$ cat config.mk
export PLATFORM = ihp-sg13g2
export DESIGN_NAME = proc_bus_port_flat
export DESIGN_NICKNAME = d
export VERILOG_FILES = /design/src/rtl/bus_pkg.sv /design/src/rtl/proc_bus_port_if.sv /design/src/rtl/req_fifo.sv /design/src/rtl/proc_bus_port.sv /design/src/flat_wrapper.sv
export SDC_FILE = /design/constraint.sdc
export NUM_CORES = 1
export LEC_CHECK = 0
export BUFFER_PORTS_ARGS = -buffer_cell sg13g2_buf_2
export CAP_MARGIN = 20
export CORE_MARGIN = 22
export CORE_UTILIZATION = 30
export DETAILED_ROUTE_END_ITERATION = 6
export GPL_TIMING_DRIVEN = 0
export HOLD_SLACK_MARGIN = 0.15
export SLEW_MARGIN = 10
export SYNTH_ARGS = -nofsm -noshare
export SYNTH_HDL_FRONTEND = slang
export SYNTH_HIERARCHICAL = 1
export SYNTH_SLANG_ARGS = --single-unit
$ cat constraint.sdc
create_clock -name clk -period 2.6 [get_ports clk]
set_input_delay 0.26 -clock clk [delete_from_list [all_inputs] [get_ports clk]]
set_output_delay 0.26 -clock clk [all_outputs]
set_load 0.1 [all_outputs]
$ cat src/rtl/bus_pkg.sv
// Shared types for the snooping-bus slice: request payload, port FSM states
// and the bus request-type encodings understood by the bus model.
package bus_pkg;

    localparam int BUS_NUM_PROC = 4;
    localparam int BUS_DEST_W   = $clog2(BUS_NUM_PROC) + 1;
    localparam int BUS_ADDR_W   = 64;
    localparam int BUS_BRT_W    = 3;

    typedef logic [BUS_DEST_W-1:0] proc_dest_t;

    typedef struct packed {
        logic [BUS_BRT_W-1:0]  brt;
        logic [BUS_ADDR_W-1:0] addr;
        proc_dest_t            dest;
    } bus_req_t;

    typedef enum logic [1:0] {
        IDLE  = 2'd0,
        ISSUE = 2'd1,
        WAIT  = 2'd2,
        DONE  = 2'd3
    } port_state_t;

    localparam logic [BUS_BRT_W-1:0] BRT_NONE      = 3'd0;
    localparam logic [BUS_BRT_W-1:0] BRT_READ      = 3'd1;
    localparam logic [BUS_BRT_W-1:0] BRT_READX     = 3'd2;
    localparam logic [BUS_BRT_W-1:0] BRT_UPGRADE   = 3'd3;
    localparam logic [BUS_BRT_W-1:0] BRT_WRITEBACK = 3'd4;

endpackage

$ cat src/rtl/proc_bus_port_if.sv
// Cache-request, bus and completion signals of one processor's bus port.
// master is the port itself; slave is the cache/bus side driving it.
interface proc_bus_port_if #(
    parameter int ADDR_W = 64,
    parameter int BRT_W  = 3,
    parameter int DEST_W = 3
);
    logic              req_valid;
    logic              req_ready;
    logic [BRT_W-1:0]  req_brt;
    logic [ADDR_W-1:0] req_addr;
    logic [DEST_W-1:0] req_dest;
    logic              bus_request;
    logic [DEST_W-1:0] bus_request_dest;
    logic              bus_avail;
    logic              cmp_valid;
    logic [BRT_W-1:0]  cmp_brt;
    logic [ADDR_W-1:0] cmp_addr;
    logic              cmp_error;

    modport master (
        input  req_valid, req_brt, req_addr, req_dest, bus_avail,
        output req_ready, bus_request, bus_request_dest,
               cmp_valid, cmp_brt, cmp_addr, cmp_error
    );

    modport slave (
        output req_valid, req_brt, req_addr, req_dest, bus_avail,
        input  req_ready, bus_request, bus_request_dest,
               cmp_valid, cmp_brt, cmp_addr, cmp_error
    );

endinterface

$ cat src/rtl/req_fifo.sv
// Small synchronous request FIFO with registered occupancy; the head entry is
// visible combinationally so the consumer can inspect it before popping.
module req_fifo
    import bus_pkg::*;
#(
    parameter int  DEPTH = 4,
    parameter type T     = bus_req_t
) (
    input  logic clk,
    input  logic rst_l,
    input  logic push,
    input  T     push_data,
    input  logic pop,
    output T     head,
    output logic full,
    output logic empty
);

    localparam int PTR_W = $clog2(DEPTH);
    localparam int CNT_W = PTR_W + 1;

    T                 mem_r [DEPTH];
    logic [PTR_W-1:0] wr_ptr_r;
    logic [PTR_W-1:0] rd_ptr_r;
    logic [CNT_W-1:0] count_r;
    logic             do_push_s;
    logic             do_pop_s;

    assign full      = (count_r == CNT_W'(DEPTH));
    assign empty     = (count_r == {CNT_W{1'b0}});
    assign do_push_s = push && !full;
    assign do_pop_s  = pop && !empty;
    assign head      = mem_r[rd_ptr_r];

    // Payload storage; contents are meaningless until counted as occupied.
    always_ff @(posedge clk) begin
        if (do_push_s) begin
            mem_r[wr_ptr_r] <= push_data;
        end
    end

    // Pointers wrap naturally at DEPTH; push+pop together hold the count.
    always_ff @(posedge clk) begin
        if (!rst_l) begin
            wr_ptr_r <= {PTR_W{1'b0}};
            rd_ptr_r <= {PTR_W{1'b0}};
            count_r  <= {CNT_W{1'b0}};
        end else begin
            if (do_push_s) begin
                wr_ptr_r <= wr_ptr_r + 1'b1;
            end
            if (do_pop_s) begin
                rd_ptr_r <= rd_ptr_r + 1'b1;
            end
            case ({do_push_s, do_pop_s})
                2'b10:   count_r <= count_r + 1'b1;
                2'b01:   count_r <= count_r - 1'b1;
                default: count_r <= count_r;
            endcase
        end
    end

endmodule

$ cat src/rtl/proc_bus_port.sv
// Processor-side bus requester: queues cache transfers, pulses them onto the
// bus one at a time, waits for completion with timeout/retry, reports back.
module proc_bus_port
    import bus_pkg::*;
#(
    parameter int NUM_PROC  = 4,
    parameter int PROC_ID   = 0,
    parameter int DEPTH     = 4,
    parameter int ADDR_W    = 64,
    parameter int BRT_W     = 3,
    parameter int TIMEOUT   = 64,
    parameter int MAX_RETRY = 3
) (
    input  logic            clk,
    input  logic            rst_l,
    proc_bus_port_if.master bif,
    output logic            busy
);

    localparam int DEST_W = $clog2(NUM_PROC) + 1;
    localparam int TMR_W  = $clog2(TIMEOUT) + 1;
    localparam int RTY_W  = $clog2(MAX_RETRY + 1) + 1;

    typedef struct packed {
        logic [BRT_W-1:0]  brt;
        logic [ADDR_W-1:0] addr;
        logic [DEST_W-1:0] dest;
    } req_t;

    req_t              push_data_s;
    req_t              head_s;
    logic              full_s;
    logic              empty_s;
    logic              pop_s;

    port_state_t       state_r;
    logic [TMR_W-1:0]  timer_r;
    logic [RTY_W-1:0]  retry_r;
    logic              bus_request_r;
    logic [DEST_W-1:0] bus_request_dest_r;
    logic              cmp_valid_r;
    logic [BRT_W-1:0]  cmp_brt_r;
    logic [ADDR_W-1:0] cmp_addr_r;
    logic              cmp_error_r;

    // A request to ourselves or to a nonexistent processor can never complete.
    function automatic logic dest_ok(input logic [DEST_W-1:0] d);
        return (d < DEST_W'(NUM_PROC)) && (d != DEST_W'(PROC_ID));
    endfunction

    // Pack the incoming cache request into the FIFO payload.
    always_comb begin
        push_data_s      = '0;
        push_data_s.brt  = bif.req_brt;
        push_data_s.addr = bif.req_addr;
        push_data_s.dest = bif.req_dest;
    end

    assign pop_s = (state_r == DONE);

    req_fifo #(
        .DEPTH (DEPTH),
        .T     (req_t)
    ) u_fifo (
        .clk       (clk),
        .rst_l     (rst_l),
        .push      (bif.req_valid),
        .push_data (push_data_s),
        .pop       (pop_s),
        .head      (head_s),
        .full      (full_s),
        .empty     (empty_s)
    );

    assign bif.req_ready        = !full_s;
    assign bif.bus_request      = bus_request_r;
    assign bif.bus_request_dest = bus_request_dest_r;
    assign bif.cmp_valid        = cmp_valid_r;
    assign bif.cmp_brt          = cmp_brt_r;
    assign bif.cmp_addr         = cmp_addr_r;
    assign bif.cmp_error        = cmp_error_r;
    assign busy                 = (state_r != IDLE) || !empty_s;

    // Port FSM; pulse and completion outputs are loaded on entry to ISSUE/DONE
    // and fall back to zero the following cycle.
    always_ff @(posedge clk) begin
        if (!rst_l) begin
            state_r            <= IDLE;
            timer_r            <= {TMR_W{1'b0}};
            retry_r            <= {RTY_W{1'b0}};
            bus_request_r      <= 1'b0;
            bus_request_dest_r <= {DEST_W{1'b0}};
            cmp_valid_r        <= 1'b0;
            cmp_brt_r          <= {BRT_W{1'b0}};
            cmp_addr_r         <= {ADDR_W{1'b0}};
            cmp_error_r        <= 1'b0;
        end else begin
            bus_request_r      <= 1'b0;
            bus_request_dest_r <= {DEST_W{1'b0}};
            cmp_valid_r        <= 1'b0;
            cmp_brt_r          <= {BRT_W{1'b0}};
            cmp_addr_r         <= {ADDR_W{1'b0}};
            cmp_error_r        <= 1'b0;
            case (state_r)
                IDLE: begin
                    if (!empty_s && dest_ok(head_s.dest)) begin
                        state_r            <= ISSUE;
                        bus_request_r      <= 1'b1;
                        bus_request_dest_r <= head_s.dest;
                    end else if (!empty_s) begin
                        state_r     <= DONE;
                        cmp_valid_r <= 1'b1;
                        cmp_brt_r   <= head_s.brt;
                        cmp_addr_r  <= head_s.addr;
                        cmp_error_r <= 1'b1;
                    end else begin
                        state_r <= IDLE;
                    end
                end
                ISSUE: begin
                    timer_r <= {TMR_W{1'b0}};
                    state_r <= WAIT;
                end
                WAIT: begin
                    if (bif.bus_avail) begin
                        state_r     <= DONE;
                        cmp_valid_r <= 1'b1;
                        cmp_brt_r   <= head_s.brt;
                        cmp_addr_r  <= head_s.addr;
                        cmp_error_r <= 1'b0;
                    end else if (timer_r == TMR_W'(TIMEOUT - 1) &&
                                 retry_r < RTY_W'(MAX_RETRY)) begin
                        retry_r            <= retry_r + 1'b1;
                        state_r            <= ISSUE;
                        bus_request_r      <= 1'b1;
                        bus_request_dest_r <= head_s.dest;
                    end else if (timer_r == TMR_W'(TIMEOUT - 1)) begin
                        state_r     <= DONE;
                        cmp_valid_r <= 1'b1;
                        cmp_brt_r   <= head_s.brt;
                        cmp_addr_r  <= head_s.addr;
                        cmp_error_r <= 1'b1;
                    end else begin
                        timer_r <= timer_r + 1'b1;
                    end
                end
                DONE: begin
                    retry_r <= {RTY_W{1'b0}};
                    state_r <= IDLE;
                end
                default: begin
                    state_r <= IDLE;
                end
            endcase
        end
    end

endmodule
$ cat src/flat_wrapper.sv
// flat-port wrapper written by rule: the top's interface ports become plain ports
module proc_bus_port_flat import bus_pkg::*;
#(
    parameter int NUM_PROC  = 4,
    parameter int PROC_ID   = 0,
    parameter int DEPTH     = 4,
    parameter int ADDR_W    = 64,
    parameter int BRT_W     = 3,
    parameter int TIMEOUT   = 64,
    parameter int MAX_RETRY = 3
)
  (clk, rst_l, busy, bif_req_valid, bif_req_brt, bif_req_addr, bif_req_dest, bif_bus_avail, bif_req_ready, bif_bus_request, bif_bus_request_dest, bif_cmp_valid, bif_cmp_brt, bif_cmp_addr, bif_cmp_error);
  proc_bus_port_if #(.ADDR_W(ADDR_W), .BRT_W(BRT_W)) bif_i ();
  input  logic clk;
  input  logic rst_l;
  output logic busy;
  input wire logic [$bits(bif_i.req_valid)-1:0] bif_req_valid;
  input wire logic [$bits(bif_i.req_brt)-1:0] bif_req_brt;
  input wire logic [$bits(bif_i.req_addr)-1:0] bif_req_addr;
  input wire logic [$bits(bif_i.req_dest)-1:0] bif_req_dest;
  input wire logic [$bits(bif_i.bus_avail)-1:0] bif_bus_avail;
  output wire logic [$bits(bif_i.req_ready)-1:0] bif_req_ready;
  output wire logic [$bits(bif_i.bus_request)-1:0] bif_bus_request;
  output wire logic [$bits(bif_i.bus_request_dest)-1:0] bif_bus_request_dest;
  output wire logic [$bits(bif_i.cmp_valid)-1:0] bif_cmp_valid;
  output wire logic [$bits(bif_i.cmp_brt)-1:0] bif_cmp_brt;
  output wire logic [$bits(bif_i.cmp_addr)-1:0] bif_cmp_addr;
  output wire logic [$bits(bif_i.cmp_error)-1:0] bif_cmp_error;
  assign bif_i.req_valid = bif_req_valid;
  assign bif_i.req_brt = bif_req_brt;
  assign bif_i.req_addr = bif_req_addr;
  assign bif_i.req_dest = bif_req_dest;
  assign bif_i.bus_avail = bif_bus_avail;
  assign bif_req_ready = bif_i.req_ready;
  assign bif_bus_request = bif_i.bus_request;
  assign bif_bus_request_dest = bif_i.bus_request_dest;
  assign bif_cmp_valid = bif_i.cmp_valid;
  assign bif_cmp_brt = bif_i.cmp_brt;
  assign bif_cmp_addr = bif_i.cmp_addr;
  assign bif_cmp_error = bif_i.cmp_error;
  proc_bus_port #(.NUM_PROC(NUM_PROC), .PROC_ID(PROC_ID), .DEPTH(DEPTH), .ADDR_W(ADDR_W), .BRT_W(BRT_W), .TIMEOUT(TIMEOUT), .MAX_RETRY(MAX_RETRY)) u_core (.clk(clk), .rst_l(rst_l), .bif(bif_i), .busy(busy));
endmodule
==> results of run 1 <==
## per-stage QoR
stage	total power, µW	utilization (%)	cells	instance area [µm²]	setup WS, ns
floorplan	11610	-	1448	32900	0.9963
global placement	12110	34.45	1595	34240	-0.1754
detailed placement	12270	34.95	1664	34740	-0.6668
CTS	17210	37.87	1741	37640	0.09888
global route	17680	38.02	1749	37790	0.04195
finish	17120	38.02	1749	37790	0.2350
## cell type report
type / count / share of cell area [%]
plain buffers: 77 / 4.115
clock buffers: 57 / 6.842
clock inverters: 1 / 0.01921
inverters: 14 / 0.2017
multi-input cells: 607 / 27.06
flip-flops and latches: 374 / 48.50
tie cells: 374 / 7.183
repair buffers: 245 / 6.084
## worst register-to-register path, stage delays in order, from the launching register on
cell,delay [ns]
dfrbpq_2,0.29
buf_2,0.17
buf_4,0.19
mux4_1,0.30
or2_1,0.13
a21oi_2,0.14
nor2_2,0.12
buf_1,0.17
buf_1,0.19
buf_1,0.13
buf_1,0.15
nor3_1,0.17
## path summary, 6_finish.rpt
path | depth (start not counted) | slack (ns) | to | from
worst max register to register | 11 | 0.30 | u_core/bif.cmp_addr[59] | register
worst min-delay path | 2 | 0.20 | u_core/u_fifo/mem_r[2][20] | bif_req_addr[17]
worst min register to register | 2 | 0.28 | u_core/retry_r[2] | u_core/retry_r[2]
worst max-delay path | 12 | 0.23 | u_core/bif.cmp_addr[59] | rst_l
## cell families after synthesis
kind of cell	share of synthesized area [%]
xor gates and xnor gates	0.2403
AOI/OAI and AO/OA	1.033
and+or+nand+nor	6.854
buffers and inverters	5.449
DFF	60.66
muxes	25.71
other	0.04806
## power breakdown
group          switching, µW  total [µW]  internal [µW]
clock                   1690        4890           3190
sequential               463       10100           9620
combinational           1040        2150           1120
total                   3190       17100          13900
## per-layer routing
metal | vias up | wire (µm) | global-route usage [%]
Metal5 | - | 0 | 0
Metal4 | 0 | 166 | 0
Metal3 | 38 | 29650 | 10.97
Metal2 | 4443 | 29400 | 12.86
Metal1 | 5254 | - | -
## flip-flops by register name, summed over array words and instances, names as in the netlist, 2 cells and up, named ones only
register	count
u_core/bif.bus_request_dest	3
u_core/bif.cmp_addr	64
u_core/bif.cmp_brt	3
u_core/retry_r	3
u_core/state_r	2
u_core/timer_r	7
u_core/u_fifo/count_r	3
u_core/u_fifo/mem_r	280
u_core/u_fifo/rd_ptr_r	2
u_core/u_fifo/wr_ptr_r	2
## synthesized netlist by cell type (2+ instances only)
cell and count:
a21oi_1 12, a21oi_2 2, a221oi_1 3, and2_1 2
and4_1 3, buf_1 29, buf_16 17, buf_2 10
buf_4 5, buf_8 18, dfrbpq_1 374, inv_1 14
mux2_1 281, mux4_1 70, nand2_1 78, nand2b_1 5
nand3_1 6, nand3b_1 3, nand4_1 3, nor2_1 16
nor2b_1 11, nor3_1 59, nor3_2 24, nor4_1 2
o21ai_1 13, or2_1 2, tiehi 2, xnor2_1 4
## what timing repair did
item                       CTS  global route
hold endpoints to repair    29            11
setup buffers                4             0
hold buffers                16             9
setup endpoints to repair   62             8
pin swaps                    2             0
resized for setup            4             2
==> results.sh, run 1 <==
export IMPL_grt_setup_unrepaired="false"
export IMPL_worstPathArrival_ns=2.49
export IMPL_clkTransAtPathRegs_ns=0.03
export IMPL_path_buf_inv=9
export IMPL_seq_area_um2=18330
export IMPL_multi_input_area_um2=10220
export IMPL_wl_per_cell_um=33.86
export IMPL_grt_pass1_vias=11240
export IMPL_synth_area_um2=30200
export IMPL_numCtsBuffers=56
export IMPL_critPathKind="in2reg"
export IMPL_grt_antenna_before_repair=0
export IMPL_drc=0
export IMPL_drt_iter0_drc=310
export IMPL_period_needed_ns=2.365
export IMPL_num_vias=9735
export IMPL_synth_warnings=5
export IMPL_gp_congestion=0.5260
export IMPL_synth_seq_cells=374
export IMPL_layout_drive_gt1_share_pct=16.70
export IMPL_area_growth_pct=25.11
export IMPL_hold_slack_ns=0.1960
export IMPL_ys_flop_type="dfrbpq_1"
export IMPL_final_nets=1823
export IMPL_tns_ns=0
export IMPL_slew_headroom_pct=77.59
export IMPL_clk_latency_ns=0.28
export IMPL_antenna_left=0
export IMPL_cp_top_family="buffers and inverters"
export IMPL_htreeDepth=3
export IMPL_vias_per_cell=5.566
export IMPL_min_path_type="in2reg"
export IMPL_endpoint_kind="register"
export IMPL_crit_path_frequent_cell="buf_1"
export IMPL_finalCritPeriodShare_pct=90.96
export IMPL_clock_path_buffers=3
export IMPL_synth_largest_area_cell="dfrbpq_1"
export IMPL_ys_seq_area_share_pct=60.66
export IMPL_io_buffers=147
export IMPL_fin_skew_ns=0.005875
export IMPL_clkSinkCount=374
export IMPL_grt_pass1_wl_um=87320
export IMPL_final_cell_mix="tiehi, dfrbpq_1, mux2_1, buf_2, buf_1"
export IMPL_fmax_ghz=0.4228
export IMPL_netlist_instances=1076
export IMPL_worstPathRequired_ns=2.72
export IMPL_cts_tree="built"
export IMPL_synth_area_leaders="dfrbpq_1, mux2_1, mux4_1"
export IMPL_drv_fanout=0
export IMPL_grt_max_degree=9
export IMPL_io_pins=149
export IMPL_grt_usage_pct=5.928
export IMPL_initial_core_util_pct=30.39
export IMPL_cp_start_kind="input pin"
export IMPL_finalHoldViolCount=0
export IMPL_p_per_area_nw_per_um2=453.1
export IMPL_n_fill_cell=5921
export IMPL_dieWidth_um=361.3
export IMPL_rows=83
export IMPL_maxSlewViolCount=0
export IMPL_core_area_um2=99390
export IMPL_drv_cap=0
export IMPL_wirelength_um=59220
export IMPL_taps=0
export IMPL_synth_top_area_share_pct=60.66
export IMPL_total_leakage_power_uw=4.125
export IMPL_crit_path_cell_trace="dlygate4sd3_1 > buf_2 > buf_2 > buf_1 > nor2b_1 > buf_1 > buf_2 > buf_1 > buf_1 > buf_1 > nand2_1 > nor3_1"
export IMPL_irDropWorstVdd_mv=12.16
export IMPL_die_h_um=361.3
export IMPL_die_area_um2=130500
export IMPL_path_max_fanout=8
export IMPL_outcome="complete, no violations"
export IMPL_critPathMaxStageDelay_ns=0.36
export IMPL_setup_violations=0
export IMPL_layout_commonest_cell="tiehi"
export IMPL_critPathSlowestCell="dlygate4sd3_1"
export IMPL_cts_root_buf="buf_16"
export IMPL_gr_total_overflow=0
export IMPL_ys_types=36
export IMPL_syn_area_per_cell_um2=28.07
export IMPL_firstDrtPassIters=4
export IMPL_antennaDiodeCount=0
export IMPL_hpwl_um=45320
export IMPL_worstMarginPinSlew_ns=0.5620
(Power assumes the default switching activity.)
==> inputs of run 2 (changes only) <==
--- a/config.mk
+++ b/config.mk
@@ -12,6 +12,7 @@
 export DETAILED_ROUTE_END_ITERATION = 6
 export GPL_TIMING_DRIVEN = 0
 export HOLD_SLACK_MARGIN = 0.15
+export REMOVE_ABC_BUFFERS = 1
 export SLEW_MARGIN = 10
 export SYNTH_ARGS = -nofsm -noshare
 export SYNTH_HDL_FRONTEND = slang
==> results.sh, run 2 (synthesis results as in run 1) <==
export IMPL_wirelength_um=60200
export IMPL_fmax_ghz=0.4258
export IMPL_cp_start_kind="register"
export IMPL_period_needed_ns=2.348
export IMPL_initial_core_util_pct=30.39
export IMPL_worstMarginPinSlew_ns=0.4859
export IMPL_final_nets=1824
export IMPL_clkTransAtPathRegs_ns=0.03
export IMPL_antennaDiodeCount=0
export IMPL_path_max_fanout=8
export IMPL_post_place_ws_ns=-0.4755
export IMPL_place_inst=1634
export IMPL_grt_antenna_before_repair=0
export IMPL_num_vias=9875
export IMPL_drt_iter0_drc=380
export IMPL_largest_register="u_core/u_fifo/mem_r"
export IMPL_rrSetupSlack_ns=0.25
export IMPL_worstSetupEndpoint="u_core/bif.cmp_addr[0]"
export IMPL_grt_setup_unrepaired="false"
export IMPL_die_h_um=361.3
export IMPL_reg2reg_depth=10
export IMPL_clockPowerShare_pct=28.8
export IMPL_gp_congestion=0.5240
export IMPL_grt_pass1_vias=11100
export IMPL_drc=0
export IMPL_hpwl_um=44840
export IMPL_cts_tree="built"
export IMPL_area_growth_pct=22.79
export IMPL_wl_per_cell_um=34.40
export IMPL_total_power_uw=17110
export IMPL_layoutNonFillerInstCount=1750
export IMPL_p_sw_uw=3245
export IMPL_hold_slack_ns=0.2019
export IMPL_setup_slack_ns=0.2516
export IMPL_fin_util_pct=37.31
export IMPL_firstDrtPassIters=4
export IMPL_grt_pass1_wl_um=89010
export IMPL_slew_headroom_pct=80.62
export IMPL_irDropWorstVdd_mv=5.536
export IMPL_finalHoldViolCount=0
export IMPL_rows=83
export IMPL_netSwitchingFraction_pct=18.96
export IMPL_cts_root_buf="buf_16"
export IMPL_grt_max_degree=9
export IMPL_maxSlewViolCount=0
export IMPL_io_pins=149
export IMPL_taps=0
export IMPL_antenna_left=0
export IMPL_clkSinkCount=374
export IMPL_final_cell_mix="tiehi, dfrbpq_1, mux2_1, buf_2, buf_1"
export IMPL_critPathKind="reg2reg"
export IMPL_internal_power_uw=13870
export IMPL_grt_usage_pct=6.025
export IMPL_p_per_area_nw_per_um2=461.5
export IMPL_reg2reg_to="u_core/bif.cmp_addr[0]"
export IMPL_clock_path_buffers=3
export IMPL_drv_cap=0
export IMPL_gr_total_overflow=0
export IMPL_worstPathArrival_ns=2.49
export IMPL_die_area_um2=130500
export IMPL_finalCritPeriodShare_pct=90.32
export IMPL_core_area_um2=99390
export IMPL_p_comb_share_pct=12.4
export IMPL_setup_violations=0
export IMPL_endpoint_kind="register"
export IMPL_outcome="complete, no violations"
export IMPL_largest_register_ffs=280
export IMPL_total_leakage_power_uw=4.145
export IMPL_clk_latency_ns=0.28
export IMPL_min_path_type="in2reg"
export IMPL_dieWidth_um=361.3
export IMPL_vias_per_cell=5.643
export IMPL_htreeDepth=3
export IMPL_numCtsBuffers=56
export IMPL_io_buffers=148
export IMPL_drv_fanout=0
export IMPL_layout_commonest_cell="tiehi"
export IMPL_p_seq_share_pct=58.9
export IMPL_fin_skew_ns=0.009377
export IMPL_layout_drive_gt1_share_pct=14.00
export IMPL_worstPathRequired_ns=2.75
[run 2: repair_timing]
item | 4_1_cts | 5_1_grt
gates resized for setup | 7 | 3
endpoints found under the setup margin | 61 | 42
endpoints found under the hold margin | 122 | 5
hold buffers | 54 | 4
pin swaps | 0 | 1
setup buffers | 0 | 2
[run 2: worst min-delay path by stage]
stage | from | to | slack, ns | cells after the start
after detailed placement | u_core/retry_r[2] | u_core/retry_r[2] | 0.28 | 2
after global placement | u_core/timer_r[6] | u_core/timer_r[6] | 0.28 | 1
final | bif_req_addr[39] | u_core/u_fifo/mem_r[2][42] | 0.20 | 2
after floorplan | u_core/retry_r[2] | u_core/retry_r[2] | 0.26 | 2
after global routing | bif_req_addr[11] | u_core/u_fifo/mem_r[2][14] | 0.15 | 2
after CTS | bif_req_addr[22] | u_core/u_fifo/mem_r[3][25] | 0.15 | 2
[run 2: metal layers]
metal,global-route usage (%),up-vias,wire length [µm]
Metal5,0,-,0
Metal4,0,0,331
Metal3,10.62,45,28810
Metal2,13.75,4576,31060
Metal1,-,5254,-
[run 2: cell type report]
| type | instances | area, µm² |
|---|---|---|
| clock buffer | 57 | 2586 |
| clock inverter | 1 | 7.258 |
| fill | 5983 | 62310 |
| inverter | 14 | 76.20 |
| multi-input combinational | 607 | 10220 |
| sequential | 374 | 18330 |
| tie | 374 | 2714 |
| timing repair buffer | 323 | 3157 |
[run 2: metrics by stage]
stage | setup TNS [ns] | area [µm²]
4_1_cts | 0 | 37010
6_report | 0 | 37090
5_1_grt | 0 | 37090
3_5_place_dp | -12.58 | 33520
3_3_place_gp | -708.49 | 32680
2_1_floorplan | -162.73 | 31330
[run 2: power groups by stage]
| stage | registers (µW) | logic [µW] | clock network [µW] |
|---|---|---|---|
| floorplan | 10200 | 1330 | 0 |
| CTS | 10100 | 2140 | 5010 |
| finish | 10100 | 2120 | 4930 |
| detailed placement | 10100 | 2070 | 0 |
| global placement | 10100 | 2110 | 0 |
| global route | 10200 | 2310 | 5210 |
[run 2: critical path: stages (launching register included)]
cell and delay [ns]:
dfrbpq_2 0.28, buf_1 0.26, mux4_1 0.32, inv_1 0.05, a21oi_2 0.10, nor3_2 0.11
buf_1 0.21, buf_1 0.26, buf_1 0.27, buf_1 0.26, nor3_1 0.10
==> inputs of run 3 (changes only) <==
--- a/config.mk
+++ b/config.mk
@@ -12,6 +12,7 @@
 export DETAILED_ROUTE_END_ITERATION = 6
 export GPL_TIMING_DRIVEN = 0
 export HOLD_SLACK_MARGIN = 0.15
+export RECOVER_POWER = 50
 export REMOVE_ABC_BUFFERS = 1
 export SLEW_MARGIN = 10
 export SYNTH_ARGS = -nofsm -noshare
==> results.sh, run 3 (synthesis results as in run 1) <==
export IMPL_metal4_length_um=428
export IMPL_reg2reg_depth=10
export IMPL_endpoint_kind="register"
export IMPL_drt_iter0_drc=386
export IMPL_hpwl_um=44840
export IMPL_worstHoldStart="bif_req_addr[43]"
export IMPL_period_needed_ns=2.348
export IMPL_drv_fanout=0
export IMPL_multi_input_area_um2=10200
export IMPL_drv_cap=0
export IMPL_vias_per_cell=5.665
export IMPL_dieWidth_um=361.3
export IMPL_path_buf_inv=6
export IMPL_grt_usage_pct=6.025
export IMPL_wl_per_cell_um=34.39
export IMPL_layout_commonest_cell="tiehi"
export IMPL_cts_root_buf="buf_16"
export IMPL_grt_pass1_wl_um=89010
export IMPL_critPathKind="reg2reg"
export IMPL_crit_path_frequent_cell="buf_1"
export IMPL_num_vias=9913
export IMPL_clkSinkCount=374
export IMPL_seq_area_um2=18330
export IMPL_critPathSlowestCell="mux4_1"
export IMPL_worstMarginPinSlew_ns=0.4820
export IMPL_grt_pass1_vias=11100
export IMPL_dpl_instance_area_um2=33520
export IMPL_critPathMaxStageDelay_ns=0.32
export IMPL_area_growth_pct=22.29
export IMPL_path_max_fanout=8
export IMPL_gp_congestion=0.5240
export IMPL_initial_core_util_pct=30.39
export IMPL_final_cell_mix="tiehi, dfrbpq_1, mux2_1, buf_1, buf_2"
export IMPL_firstDrtPassIters=4
export IMPL_worstPathArrival_ns=2.49
export IMPL_clk_latency_ns=0.28
export IMPL_antenna_left=0
export IMPL_taps=0
export IMPL_numCtsBuffers=56
export IMPL_irDropWorstVdd_mv=5.548
export IMPL_highest_layer="Metal5"
export IMPL_largest_register="u_core/u_fifo/mem_r"
export IMPL_setup_violations=0
export IMPL_largest_register_ffs=280
export IMPL_fin_skew_ns=0.008975
export IMPL_outcome="complete, no violations"
export IMPL_finalHoldViolCount=0
export IMPL_antennaDiodeCount=0
export IMPL_core_area_um2=99390
export IMPL_hold_depth=2
export IMPL_cts_tree="built"
export IMPL_crit_path_cell_trace="buf_1 > mux4_1 > inv_1 > a21oi_2 > nor3_2 > buf_1 > buf_1 > buf_1 > buf_1 > nor3_1"
export IMPL_slew_headroom_pct=80.78
export IMPL_hold_path_end="u_core/u_fifo/mem_r[1][46]"
export IMPL_min_path_type="in2reg"
export IMPL_layout_drive_gt1_share_pct=9.657
export IMPL_io_buffers=148
export IMPL_reg2reg_to="u_core/bif.cmp_addr[15]"
export IMPL_hold_slack_ns=0.2018
export IMPL_rows=83
export IMPL_n_fill_cell=6009
export IMPL_finalCritPeriodShare_pct=90.32
export IMPL_grt_setup_unrepaired="false"
export IMPL_grt_max_degree=9
export IMPL_worstPathRequired_ns=2.74
export IMPL_cp_start_kind="register"
export IMPL_final_nets=1824
export IMPL_grt_antenna_before_repair=0
export IMPL_maxSlewViolCount=0
export IMPL_drc=0
export IMPL_io_pins=149
export IMPL_clock_path_buffers=3
export IMPL_design_area_um2=36940
export IMPL_die_h_um=361.3
export IMPL_wl_metal3_um=28850
export IMPL_total_leakage_power_uw=4.145
export IMPL_wirelength_um=60180
export IMPL_gr_total_overflow=0
export IMPL_drt_metal2_wl_um=30880
export IMPL_cp_top_family="buffers and inverters"
export IMPL_rrSetupSlack_ns=0.25
export IMPL_p_per_area_nw_per_um2=462.7
export IMPL_die_area_um2=130500
export IMPL_fmax_ghz=0.4258
export IMPL_htreeDepth=3
export IMPL_clkTransAtPathRegs_ns=0.03
==> run 3: what timing repair did <==
action,CTS,global route
setup buffers,0,2
hold endpoints to repair,122,5
pin swaps,0,1
gates resized for setup,7,3
hold buffers,54,4
setup endpoints to repair,61,42
==> run 3: layout make-up <==
class | instances | share of cell area (%)
Inverter | 14 | 0.2063
Multi-Input combinational cell | 607 | 27.63
Timing Repair Buffer | 323 | 8.184
Clock buffer | 57 | 7.000
Sequential cell | 374 | 49.61
Tie cell | 374 | 7.349
Clock inverter | 1 | 0.01965
==> run 3: how the worst max path moves through the flow <==
stage	from	endpoint	slack [ns]	depth (start not counted)
after global routing	register	u_core/bif.cmp_addr[0]	0.0003	10
after detailed placement	register	u_core/bif.cmp_addr[4]	-0.48	11
after floorplan	register	u_core/bif.cmp_addr[0]	-2.12	5
after global placement	register	u_core/bif.cmp_addr[23]	-5.70	5
final	register	u_core/bif.cmp_addr[15]	0.25	10
after CTS	u_core/u_fifo/count_r[0]	u_core/u_fifo/mem_r[2][13]	0.01	9
==> run 3: per-stage QoR <==
| stage | instances | setup slack [ns] | utilization [%] | power, µW | setup TNS, ns |
|---|---|---|---|---|---|
| floorplan | 1369 | -2.121 | - | 11570 | -162.73 |
| global route | 1750 | 0.0003448 | 37.16 | 17670 | 0 |
| detailed placement | 1634 | -0.4755 | 33.73 | 12210 | -12.58 |
| finish | 1750 | 0.2517 | 37.16 | 17090 | 0 |
| CTS | 1745 | 0.01214 | 37.23 | 17230 | 0 |
| global placement | 1517 | -5.701 | 32.88 | 12220 | -708.49 |
==> run 3: routing by layer <==
| metal | global-route usage, % | vias up |
|---|---|---|
| Metal1 | - | 5255 |
| Metal2 | 13.75 | 4593 |
| Metal3 | 10.62 | 56 |
| Metal4 | 0 | 9 |
| Metal5 | 0 | - |
==> run 3: report_power, final <==
group / total, µW / internal, µW / switching (µW)
Clock: 4920 / 3190 / 1730
Combinational: 2100 / 1040 / 1060
Sequential: 10100 / 9620 / 451
==> run 3: worst reg2reg max path, stage by stage, from the launching register on <==
cell	delay [ns]
dfrbpq_2	0.28
buf_1	0.26
mux4_1	0.32
inv_1	0.05
a21oi_2	0.10
nor3_2	0.11
buf_1	0.21
buf_1	0.25
buf_1	0.26
buf_1	0.27
nor3_1	0.11
